==> config.mk <==
export PLATFORM = ihp-sg13g2
export DESIGN_NAME = gpio_bank_mm
export DESIGN_NICKNAME = d
export VERILOG_FILES = /design/src/rtl/gpio_bank_mm.sv
export SDC_FILE = /design/constraint.sdc
export NUM_CORES = 1
export LEC_CHECK = 0
export BUFFER_PORTS_ARGS = -buffer_cell sg13g2_buf_2
export CORE_UTILIZATION = 32
export DETAILED_ROUTE_END_ITERATION = 10
export SYNTH_ARGS = -nofsm -noshare
export SYNTH_HDL_FRONTEND = slang
export SYNTH_SLANG_ARGS = --single-unit
==> constraint.sdc <==
create_clock -name clk -period 2.6 [get_ports clk]
set_input_delay 0.52 -clock clk [delete_from_list [all_inputs] [get_ports clk]]
set_output_delay 0.52 -clock clk [all_outputs]
set_load 0.01 [all_outputs]
==> src/rtl/gpio_bank_mm.sv <==
// Memory-mapped GPIO bank: per-channel OUT/IN/STATUS/IRQ_EN registers behind a
// pin synchroniser, edge detector with sticky W1C flags and a registered IRQ.
module gpio_bank_mm #(
   parameter int          NUM_CH      = 2,
   parameter int          GPIO_W      = 8,
   parameter logic [31:0] BASE_ADDR   = 32'h1001_0000,
   parameter int          SYNC_STAGES = 2,
   parameter int          EDGE_MODE   = 0
) (
   input  logic                     clk,
   input  logic                     reset,
   input  logic                     we_i,
   input  logic [31:0]              addr_i,
   input  logic [31:0]              wdata_i,
   output logic [31:0]              rdata_o,
   output logic                     sel_o,
   input  logic [NUM_CH*GPIO_W-1:0] gpio_i,
   output logic [NUM_CH*GPIO_W-1:0] gpio_o,
   output logic                     irq_o
);

   localparam int          W    = NUM_CH * GPIO_W;
   localparam logic [31:0] SPAN = 32'(16 * NUM_CH + 4);

   logic [W-1:0] r_sync [SYNC_STAGES];
   logic [W-1:0] r_prev;
   logic [W-1:0] r_out;
   logic [W-1:0] r_en;
   logic [W-1:0] r_status;
   logic         r_irq;

   logic [31:0]       w_off;
   logic              w_hit;
   logic              w_wr;
   logic [3:0]        w_ch;
   logic [1:0]        w_reg;
   logic [W-1:0]      w_in;
   logic [W-1:0]      w_event;
   logic [W-1:0]      w_mask;
   logic [W-1:0]      w_wrep;
   logic [W-1:0]      w_clr;
   logic [NUM_CH-1:0] w_sum;
   logic [GPIO_W-1:0] w_field;
   logic              w_unused;

   // Range check is done on the offset so the window never wraps past BASE_ADDR.
   assign w_off    = addr_i - BASE_ADDR;
   assign w_hit    = (addr_i >= BASE_ADDR) && (w_off < SPAN) && (addr_i[1:0] == 2'b00);
   assign w_wr     = we_i & w_hit;
   assign w_ch     = w_off[7:4];
   assign w_reg    = w_off[3:2];
   assign w_in     = r_sync[SYNC_STAGES-1];
   assign w_wrep   = {NUM_CH{wdata_i[GPIO_W-1:0]}};
   assign w_clr    = (w_wr && (w_reg == 2'd2)) ? (w_wrep & w_mask) : '0;
   assign w_unused = ^wdata_i;

   generate
      if (EDGE_MODE == 0) begin : g_rise
         assign w_event = w_in & ~r_prev;
      end else if (EDGE_MODE == 1) begin : g_fall
         assign w_event = ~w_in & r_prev;
      end else begin : g_both
         assign w_event = w_in ^ r_prev;
      end
   endgenerate

   // Channel lane mask is empty for the IRQ_SUM slot, so its writes fall away.
   always_comb begin
      w_mask = '0;
      for (int k = 0; k < NUM_CH; k++) begin
         if (w_ch == 4'(k)) w_mask[k*GPIO_W +: GPIO_W] = '1;
      end
   end

   always_comb begin
      w_sum = '0;
      for (int k = 0; k < NUM_CH; k++) begin
         w_sum[k] = |(r_status[k*GPIO_W +: GPIO_W] & r_en[k*GPIO_W +: GPIO_W]);
      end
   end

   always_comb begin
      w_field = '0;
      for (int k = 0; k < NUM_CH; k++) begin
         if (w_ch == 4'(k)) begin
            case (w_reg)
               2'd0:    w_field = r_out[k*GPIO_W +: GPIO_W];
               2'd1:    w_field = w_in[k*GPIO_W +: GPIO_W];
               2'd2:    w_field = r_status[k*GPIO_W +: GPIO_W];
               default: w_field = r_en[k*GPIO_W +: GPIO_W];
            endcase
         end
      end
   end

   assign sel_o   = w_hit;
   assign rdata_o = !w_hit                 ? 32'd0 :
                    (w_ch == 4'(NUM_CH))   ? 32'(w_sum) :
                                             32'(w_field);

   always_ff @(posedge clk) begin
      if (reset) begin
         for (int s = 0; s < SYNC_STAGES; s++) r_sync[s] <= '0;
         r_prev <= '0;
      end else begin
         r_sync[0] <= gpio_i;
         for (int s = 1; s < SYNC_STAGES; s++) r_sync[s] <= r_sync[s-1];
         r_prev <= w_in;
      end
   end

   // A new event overrides a same-cycle W1C of the same bit.
   always_ff @(posedge clk) begin
      if (reset) begin
         r_out    <= '0;
         r_en     <= '0;
         r_status <= '0;
         r_irq    <= 1'b0;
      end else begin
         if (w_wr && (w_reg == 2'd0)) r_out <= (r_out & ~w_mask) | (w_wrep & w_mask);
         if (w_wr && (w_reg == 2'd3)) r_en  <= (r_en  & ~w_mask) | (w_wrep & w_mask);
         r_status <= (r_status & ~w_clr) | w_event;
         r_irq    <= |w_sum;
      end
   end

   assign gpio_o = r_out;
   assign irq_o  = r_irq;

endmodule
==> reports/results.ini, run 1 <==
[clocking]
clock-sinks = 97
tritoncts = done
cts_resized = 0
insertion_delay_ns = 0.29
cts_buffer_depth = 2
hold_buffers = 0
cts_max_level = 4
cts_setup_buffers = 0
clockRootBuffer = buf_8
clk_pin_slew_ns = 0.03
cts_made_buffers = 17

[yosys]
synthCells = 421
synthTopCellsByCount = dfrbpq_1 (97), nor2b_1 (89), buf_1 (44)
synthTopCellsByArea = dfrbpq_1 (57%), nor2b_1 (9.6%), mux4_1 (7.3%)
avgSynthCellArea_um2 = 19.9
synth_ff_type = dfrbpq_1
yosysUniqueCellTypes = 23
ys_seq_area_frac = 0.566
synth.ff_latch_count = 97
synth_top_area_share = 0.566
yosysWarnings = 1
syn_area_mm2 = 0.00840
synth_top_area_cell = dfrbpq_1
synth_most_common_cell = dfrbpq_1

[critical_path]
arrival_ns = 1.74
crit_buf_inv = 3
worstRegToRegCells = 4
crit_family = simple AND/OR/NAND/NOR gates
worstSetupEndpointType = output port
required_ns = 2.08
path_class = primary input to output port
crit_fanout = 7
crit_slowest_cell = or4_2
r2r-start = r_status[12]$_SDFF_PP0_
start_kind = primary input
slowest_delay_ns = 0.39
cp.depth = 7
cp_cell_sequence = buf_2 -> nor4_2 -> nand4_1 -> or4_2 -> buf_1 -> nor2_1 -> buf_2
crit_path_start = addr_i[19]
cp_common_cell = buf_2

[route]
viasPerCell = 5.26
vias = 3343
drt-total-wl_um = 16900
drt_iter0_drc = 159
wl_metal2_um = 8440
drc_errors = 0
drtAntennaViolNets = 0
avgRoutedWirePerCell_um = 26.7
dr_wl_metal4_um = 419
metal3RoutedLength_um = 8070
first_pass_iters = 4

[timing]
hold_ws_ns = 0.254
slew_viol_final = 0
max_freq_mhz = 442
setup_viol = 0
skew_ns = 0.00305
hold_viol = 0
relSlewSlack = 0.827
drv_fanout = 1
rsz0062_at_grt = false
worst_pin_slew_ns = 0.433
fin_crit_ns = 2.26
fin_crit_sh = 0.870
finalSetupTns_ns = 0

[worst_hold_path]
hold_depth = 1
hold_start = r_sync[0][4]$_SDFF_PP0_
hold_class = flip-flop to flip-flop

[final_layout]
drive_gt1_frac = 0.172
areaGrowthSynthToFinish_pct = 27.3
fin_nets = 705
fin_util = 0.417
n_antenna_cell = 0
nFillCells = 1549

[global_route]
grt_max_degree = 17
grt.total_usage = 0.0600
grt_pass1_vias = 3686
antenna_found_initial = 0
grt_pass1_wl_um = 26000
grt-ovfl-total = 0

[floorplan]
core_mm2 = 0.0256
start_util = 0.328
n_tap_cell = 0
ios = 133
die_area_mm2 = 0.0388
row_count = 42
die_x_um = 197
die_h_um = 197

[status]
status = finished, violations left
violations = fanout limit

[placed_design]
io_buffers = 84
dp_hpwl_um = 13400
gp_congestion = 0.566

[power]
power_density_mw_per_mm2 = 344
p_total_mw = 3.68
p_leak_nw = 991
ir_drop_mv = 4.47

[run]
cap_violations = 0

==> per-layer routing <==
layer,part of all wire,track usage,vias up
Metal3,0.48,0.101,52
Metal4,0.025,0.000343,0
Metal2,0.50,0.143,1470
Metal1,-,-,1821
Metal5,0,0,-
==> cells in the final DEF, fill, tap and decap left out, drive strengths merged <==
cell type / count
nor4: 8
nor2: 19
nor2b: 89
a22oi: 32
tiehi: 97
nand4: 4
o21ai: 16
and2: 2
buf: 127
a21oi: 3
nand3: 3
nand2: 7
mux2: 32
tielo: 24
nand2b: 16
nor3: 6
dfrbpq: 97
inv: 35
or4: 2
mux4: 16
==> metrics by stage <==
step	worst slack (ns)	std cells	cell area, um2
final	0.338	635	10700
after global routing	0.216	635	10700
after CTS	0.332	635	10700
after detailed placement	0.339	603	9850
after global placement	0.367	603	9850
after floorplan	0.569	540	9260
==> power by group <==
group,internal (mW),switching [mW]
Combinational,0.0885,0.0885
Clock,0.938,0.452
Sequential,2.08,0.0259
Total,3.11,0.566
==> kinds of logic after synthesis <==
group / Yosys count / synth area share
AO/OA/AOI/OAI: 51 / 0.0619
flip-flops: 97 / 0.566
buffers and inverters: 67 / 0.0560
other: 2 / 0.00173
multiplexers: 48 / 0.142
AND/OR/NAND/NOR: 156 / 0.172
==> final cells by class <==
type                    count  area, um2  area share
inverters                  20        109      0.0102
clock inverters            15       81.6     0.00764
flip-flops and latches     97       4750       0.445
clock buffers              17        749      0.0701
repair buffers            110        954      0.0893
tie cells                 121        878      0.0822
multi-input cells         255       3160       0.296
==> state kept, by name, summed over array words and instances (netlist names) <==
| signal | cells |
|---|---|
| r_sync | 32 |
| gpio_o | 16 |
| r_en | 16 |
| r_prev | 16 |
| r_status | 16 |
| irq_o | 1 |
==> final timing paths <==
path / endpoint / slack, ns
setup / recovery: rdata_o[5] / 0.34
hold / removal: r_sync[0][20]$_SDFF_PP0_ / 0.25
setup reg to reg: irq_o$_SDFF_PP0_ / 1.79
hold reg to reg: r_sync[0][20]$_SDFF_PP0_ / 0.25
(Power assumes the default switching activity.)
==> run 2, diff against run 1 <==
--- a/config.mk
+++ b/config.mk
@@ -7,7 +7,9 @@
 export LEC_CHECK = 0
 export BUFFER_PORTS_ARGS = -buffer_cell sg13g2_buf_2
 export CORE_UTILIZATION = 32
+export CTS_BUF_LIST = sg13g2_buf_8
 export DETAILED_ROUTE_END_ITERATION = 10
+export RECOVER_POWER = 25
 export SYNTH_ARGS = -nofsm -noshare
 export SYNTH_HDL_FRONTEND = slang
 export SYNTH_SLANG_ARGS = --single-unit
==> run 2 against run 1 <==
  * The flow still finishes with violations (fanout limit)
  * Sequential cell count did not move
  * Cell count did not move
  * Sequential power barely moved
  * First-iteration DRC count fell by 11%
  * Via count did not move
  * Power fell by 14%
  * Die area did not move
  * Register-to-register slack barely moved
  * Global-route usage barely moved
  * Core utilization fell by 1.4 points
  * Final area fell by 3.4%
==> reports/results.ini, run 2 (synthesized netlist as in run 1, its figures left out) <==
[power]
p_total_mw = 3.16
seq_power_share = 0.668
sw_frac_of_total = 0.155
ir_drop_mv = 3.52
net-switching-power_uw = 490
p_leak_nw = 1000
p_int_mw = 2.66
p_clk_frac = 0.276
combPwrFrac = 0.056
power_density_mw_per_mm2 = 306

[timing]
drv_fanout = 1
skew_ns = 0.00183
fin_ws_ns = 0.339
worst_pin_slew_ns = 0.422
fin_crit_sh = 0.870
fin_crit_ns = 2.26
rsz0062_at_grt = false
hold_viol = 0
relSlewSlack = 0.832
finalSetupTns_ns = 0
setup_viol = 0
hold_ws_ns = 0.256
max_freq_mhz = 442
slew_viol_final = 0

[critical_path]
r2r_slack_ns = 1.79
worstRegToRegCells = 4
reg2reg_to = irq_o$_SDFF_PP0_
arrival_ns = 1.74
required_ns = 2.08
crit_buf_inv = 3
path_class = primary input to output port
start_kind = primary input
cp_cell_sequence = buf_2 -> nor4_2 -> nand4_1 -> or4_2 -> buf_1 -> nor2_1 -> buf_2
crit_fanout = 7
cp.depth = 7
slowest_delay_ns = 0.40
cp_common_cell = buf_2
r2r-start = r_status[12]$_SDFF_PP0_
crit_slowest_cell = or4_2
crit_family = simple AND/OR/NAND/NOR gates
worstSetupEndpointType = output port

[route]
metal3RoutedLength_um = 7990
drt_iter0_drc = 141
drt-total-wl_um = 16800
drc_errors = 0
wl_metal2_um = 8550
drtAntennaViolNets = 0
first_pass_iters = 4
viasPerCell = 5.26
avgRoutedWirePerCell_um = 26.4
vias = 3343
dr_wl_metal4_um = 255

[placed_design]
gp_congestion = 0.566
place_ws_ns = 0.339
dp_hpwl_um = 13400
io_buffers = 84

[clocking]
tritoncts = done
cts_max_level = 4
clk_pin_slew_ns = 0.03
cts_buffer_depth = 2
cts_made_buffers = 17
clockRootBuffer = buf_8
cts_setup_buffers = 0
cts_resized = 0
clock-sinks = 97
hold_buffers = 0
insertion_delay_ns = 0.23

[global_route]
grt-ovfl-total = 0
grt_max_degree = 17
antenna_found_initial = 0
grt_pass1_wl_um = 25800
grt_pass1_vias = 3674
grt.total_usage = 0.0599

[floorplan]
die_area_mm2 = 0.0388
core_mm2 = 0.0256
start_util = 0.328
die_h_um = 197
ios = 133
n_tap_cell = 0
row_count = 42
die_x_um = 197

[worst_hold_path]
hold_depth = 1
hold_end = r_sync[0][20]$_SDFF_PP0_
hold_start = r_sync[0][4]$_SDFF_PP0_
hold_class = flip-flop to flip-flop

[status]
violations = fanout limit
status = finished, violations left

[final_layout]
areaGrowthSynthToFinish_pct = 23.0
fin_nets = 705
nFillCells = 1581
regMostFlops = r_sync
drive_gt1_frac = 0.161
seqCellArea_mm2 = 0.00475
multi_input_area_mm2 = 0.00316
fin_util = 0.403
n_antenna_cell = 0
layout_common_cells = dfrbpq_1 (97), tiehi (97), nor2b_1 (89)
largest_reg_flops = 32

[run]
cap_violations = 0

## run 2: worst max path at each step
stage	startpoint	end	slack [ns]
after detailed placement	addr_i[19]	rdata_o[5]	0.34
final	addr_i[19]	rdata_o[7]	0.34
after CTS	addr_i[19]	rdata_o[5]	0.33
after global placement	addr_i[19]	rdata_o[3]	0.37
after global routing	addr_i[19]	rdata_o[5]	0.21
after floorplan	addr_i[3]	rdata_o[6]	0.57
## run 2: area by class of cell
type	count	area share
flip-flops and latches	97	0.460
multi-input cells	255	0.306
repair buffers	110	0.0912
tie cells	121	0.0851
clock buffers	17	0.0388
inverters	20	0.0105
clock inverters	15	0.00791
## run 2: layer usage
metal,global-route usage,up-vias,part of all wire
Metal1,-,1820,-
Metal2,0.144,1479,0.51
Metal3,0.0998,44,0.48
Metal4,0.000343,0,0.015
Metal5,0,-,0
## run 2: power by group through the flow
| stage | clock (mW) | combinational [mW] | sequential (mW) |
|---|---|---|---|
| detailed placement | 0 | 0.172 | 2.13 |
| global placement | 0 | 0.167 | 2.13 |
| CTS | 0.893 | 0.172 | 2.11 |
| floorplan | 0 | 0.127 | 2.12 |
| finish | 0.871 | 0.176 | 2.11 |
| global route | 0.954 | 0.195 | 2.11 |
## run 2: through the flow
stage / instances / cell area (um2)
global route: 635 / 10300
finish: 635 / 10300
CTS: 635 / 10300
detailed placement: 603 / 9850
floorplan: 540 / 9260
global placement: 603 / 9850
## run 2: worst reg2reg max path: cells and delay by family (launching register included)
family	cells	stage delay (ns)
compound gates	1	0.14
flops	1	0.22
simple gates	3	0.33
==> run 3, diff against run 2 <==
--- a/config.mk
+++ b/config.mk
@@ -6,9 +6,11 @@
 export NUM_CORES = 1
 export LEC_CHECK = 0
 export BUFFER_PORTS_ARGS = -buffer_cell sg13g2_buf_2
+export CORE_ASPECT_RATIO = 1.1
 export CORE_UTILIZATION = 32
 export CTS_BUF_LIST = sg13g2_buf_8
 export DETAILED_ROUTE_END_ITERATION = 10
+export PLACE_DENSITY_LB_ADDON = 0.25
 export RECOVER_POWER = 25
 export SYNTH_ARGS = -nofsm -noshare
 export SYNTH_HDL_FRONTEND = slang
==> run 3 against run 2 <==
  * The flow still finishes with violations (fanout limit)
  * Non-clock buffer count grew 2
  * Combinational power barely moved
  * Sequential cell count unchanged
  * Clock power fell by 1%
  * Critical path type unchanged
  * Largest cell class unchanged
  * Largest power group unchanged
  * Highest routed layer unchanged
==> reports/results.ini, run 3 (synthesized netlist as in run 1, its figures left out) <==
[status]
status = finished, violations left
violations = fanout limit

[route]
avgRoutedWirePerCell_um = 26.2
vias = 3297
viasPerCell = 5.18
drt-total-wl_um = 16700
first_pass_iters = 4
drtAntennaViolNets = 0
drc_errors = 0
drt_iter0_drc = 141

[global_route]
grt.total_usage = 0.0588
grt_pass1_wl_um = 25100
antenna_found_initial = 0
grt_pass1_vias = 3577
grt-ovfl-total = 0
grt_max_degree = 17

[timing]
hold_viol = 0
skew_ns = 0.00308
drv_fanout = 1
setup_viol = 0
fin_crit_ns = 2.28
fin_crit_sh = 0.878
relSlewSlack = 0.814
hold_ws_ns = 0.258
max_freq_mhz = 438
worst_pin_slew_ns = 0.466
slew_viol_final = 0
rsz0062_at_grt = false
finalSetupTns_ns = 0

[power]
power_density_mw_per_mm2 = 304
ir_drop_mv = 3.17
p_leak_nw = 994

[final_layout]
n_antenna_cell = 0
areaGrowthSynthToFinish_pct = 23.2
fin_nets = 707
largest_reg_flops = 32
layout_common_cells = dfrbpq_1 (97), tiehi (97), nor2b_1 (89)
regMostFlops = r_sync
drive_gt1_frac = 0.168

[clocking]
clockRootBuffer = buf_8
hold_buffers = 0
tritoncts = done
cts_setup_buffers = 0
cts_max_level = 4
insertion_delay_ns = 0.23
clock-sinks = 97
cts_made_buffers = 17
cts_buffer_depth = 2
clk_pin_slew_ns = 0.03
cts_resized = 0

[floorplan]
die_x_um = 189
row_count = 44
die_h_um = 205
die_area_mm2 = 0.0388
n_tap_cell = 0
core_mm2 = 0.0256
start_util = 0.328
ios = 133

[critical_path]
cp.depth = 7
cp_common_cell = buf_2
required_ns = 2.08
path_class = primary input to output port
arrival_ns = 1.76
worstRegToRegCells = 4
cp_cell_sequence = buf_2 -> nor4_2 -> nand4_1 -> or4_2 -> buf_1 -> a21oi_1 -> buf_2
crit_fanout = 7
start_kind = primary input
crit_family = simple AND/OR/NAND/NOR gates
slowest_delay_ns = 0.39
crit_slowest_cell = or4_2
crit_buf_inv = 3
worstSetupEndpointType = output port

[placed_design]
gp_congestion = 0.534
dp_hpwl_um = 13300
io_buffers = 84

[worst_hold_path]
hold_depth = 1
hold_class = flip-flop to flip-flop

[run]
cap_violations = 0

==> run 3: changes by cell type in the layout (fill, tap and decap cells not counted) <==
cell	before	now
buf_2	79	84
buf_1	31	28
==> run 3: per-layer routing <==
layer | GRT usage | up-vias | part of all wire | routed length, um
Metal5 | 0 | - | 0 | 0
Metal4 | 0 | 0 | 0.0059 | 98
Metal3 | 0.101 | 20 | 0.48 | 8070
Metal2 | 0.138 | 1456 | 0.51 | 8500
Metal1 | - | 1821 | - | -
==> run 3: power breakdown <==
part / switching, mW / internal, mW / total [mW]
logic: 0.0870 / 0.0885 / 0.176
clock network: 0.367 / 0.494 / 0.862
registers: 0.0248 / 2.08 / 2.11
total: 0.479 / 2.67 / 3.15
==> run 3: final cells by class <==
cell class	count	area [um2]
Multi-Input combinational cell	255	3160
Sequential cell	97	4750
Clock buffer	17	401
Tie cell	121	878
Inverter	20	109
Clock inverter	15	81.6
Timing Repair Buffer	112	965
Fill cell	1608	15300
==> run 3: final timing paths <==
| kind | from | slack (ns) | end |
|---|---|---|---|
| max | addr_i[19] | 0.32 | rdata_o[0] |
| min | r_sync[0][7]$_SDFF_PP0_ | 0.26 | r_sync[0][23]$_SDFF_PP0_ |
| max reg2reg | r_status[14]$_SDFF_PP0_ | 1.74 | irq_o$_SDFF_PP0_ |
| min reg2reg | r_sync[0][7]$_SDFF_PP0_ | 0.26 | r_sync[0][23]$_SDFF_PP0_ |
==> run 3: through the flow <==
step	cells	instance area (um2)	power, mW	setup WS (ns)	util
5_1_grt	637	10300	3.24	0.252	0.404
3_3_place_gp	605	9860	2.29	0.362	0.385
4_1_cts	637	10300	3.17	0.319	0.404
3_5_place_dp	605	9860	2.30	0.322	0.385
2_1_floorplan	540	9260	2.24	0.569	-
6_report	637	10300	3.15	0.316	0.404
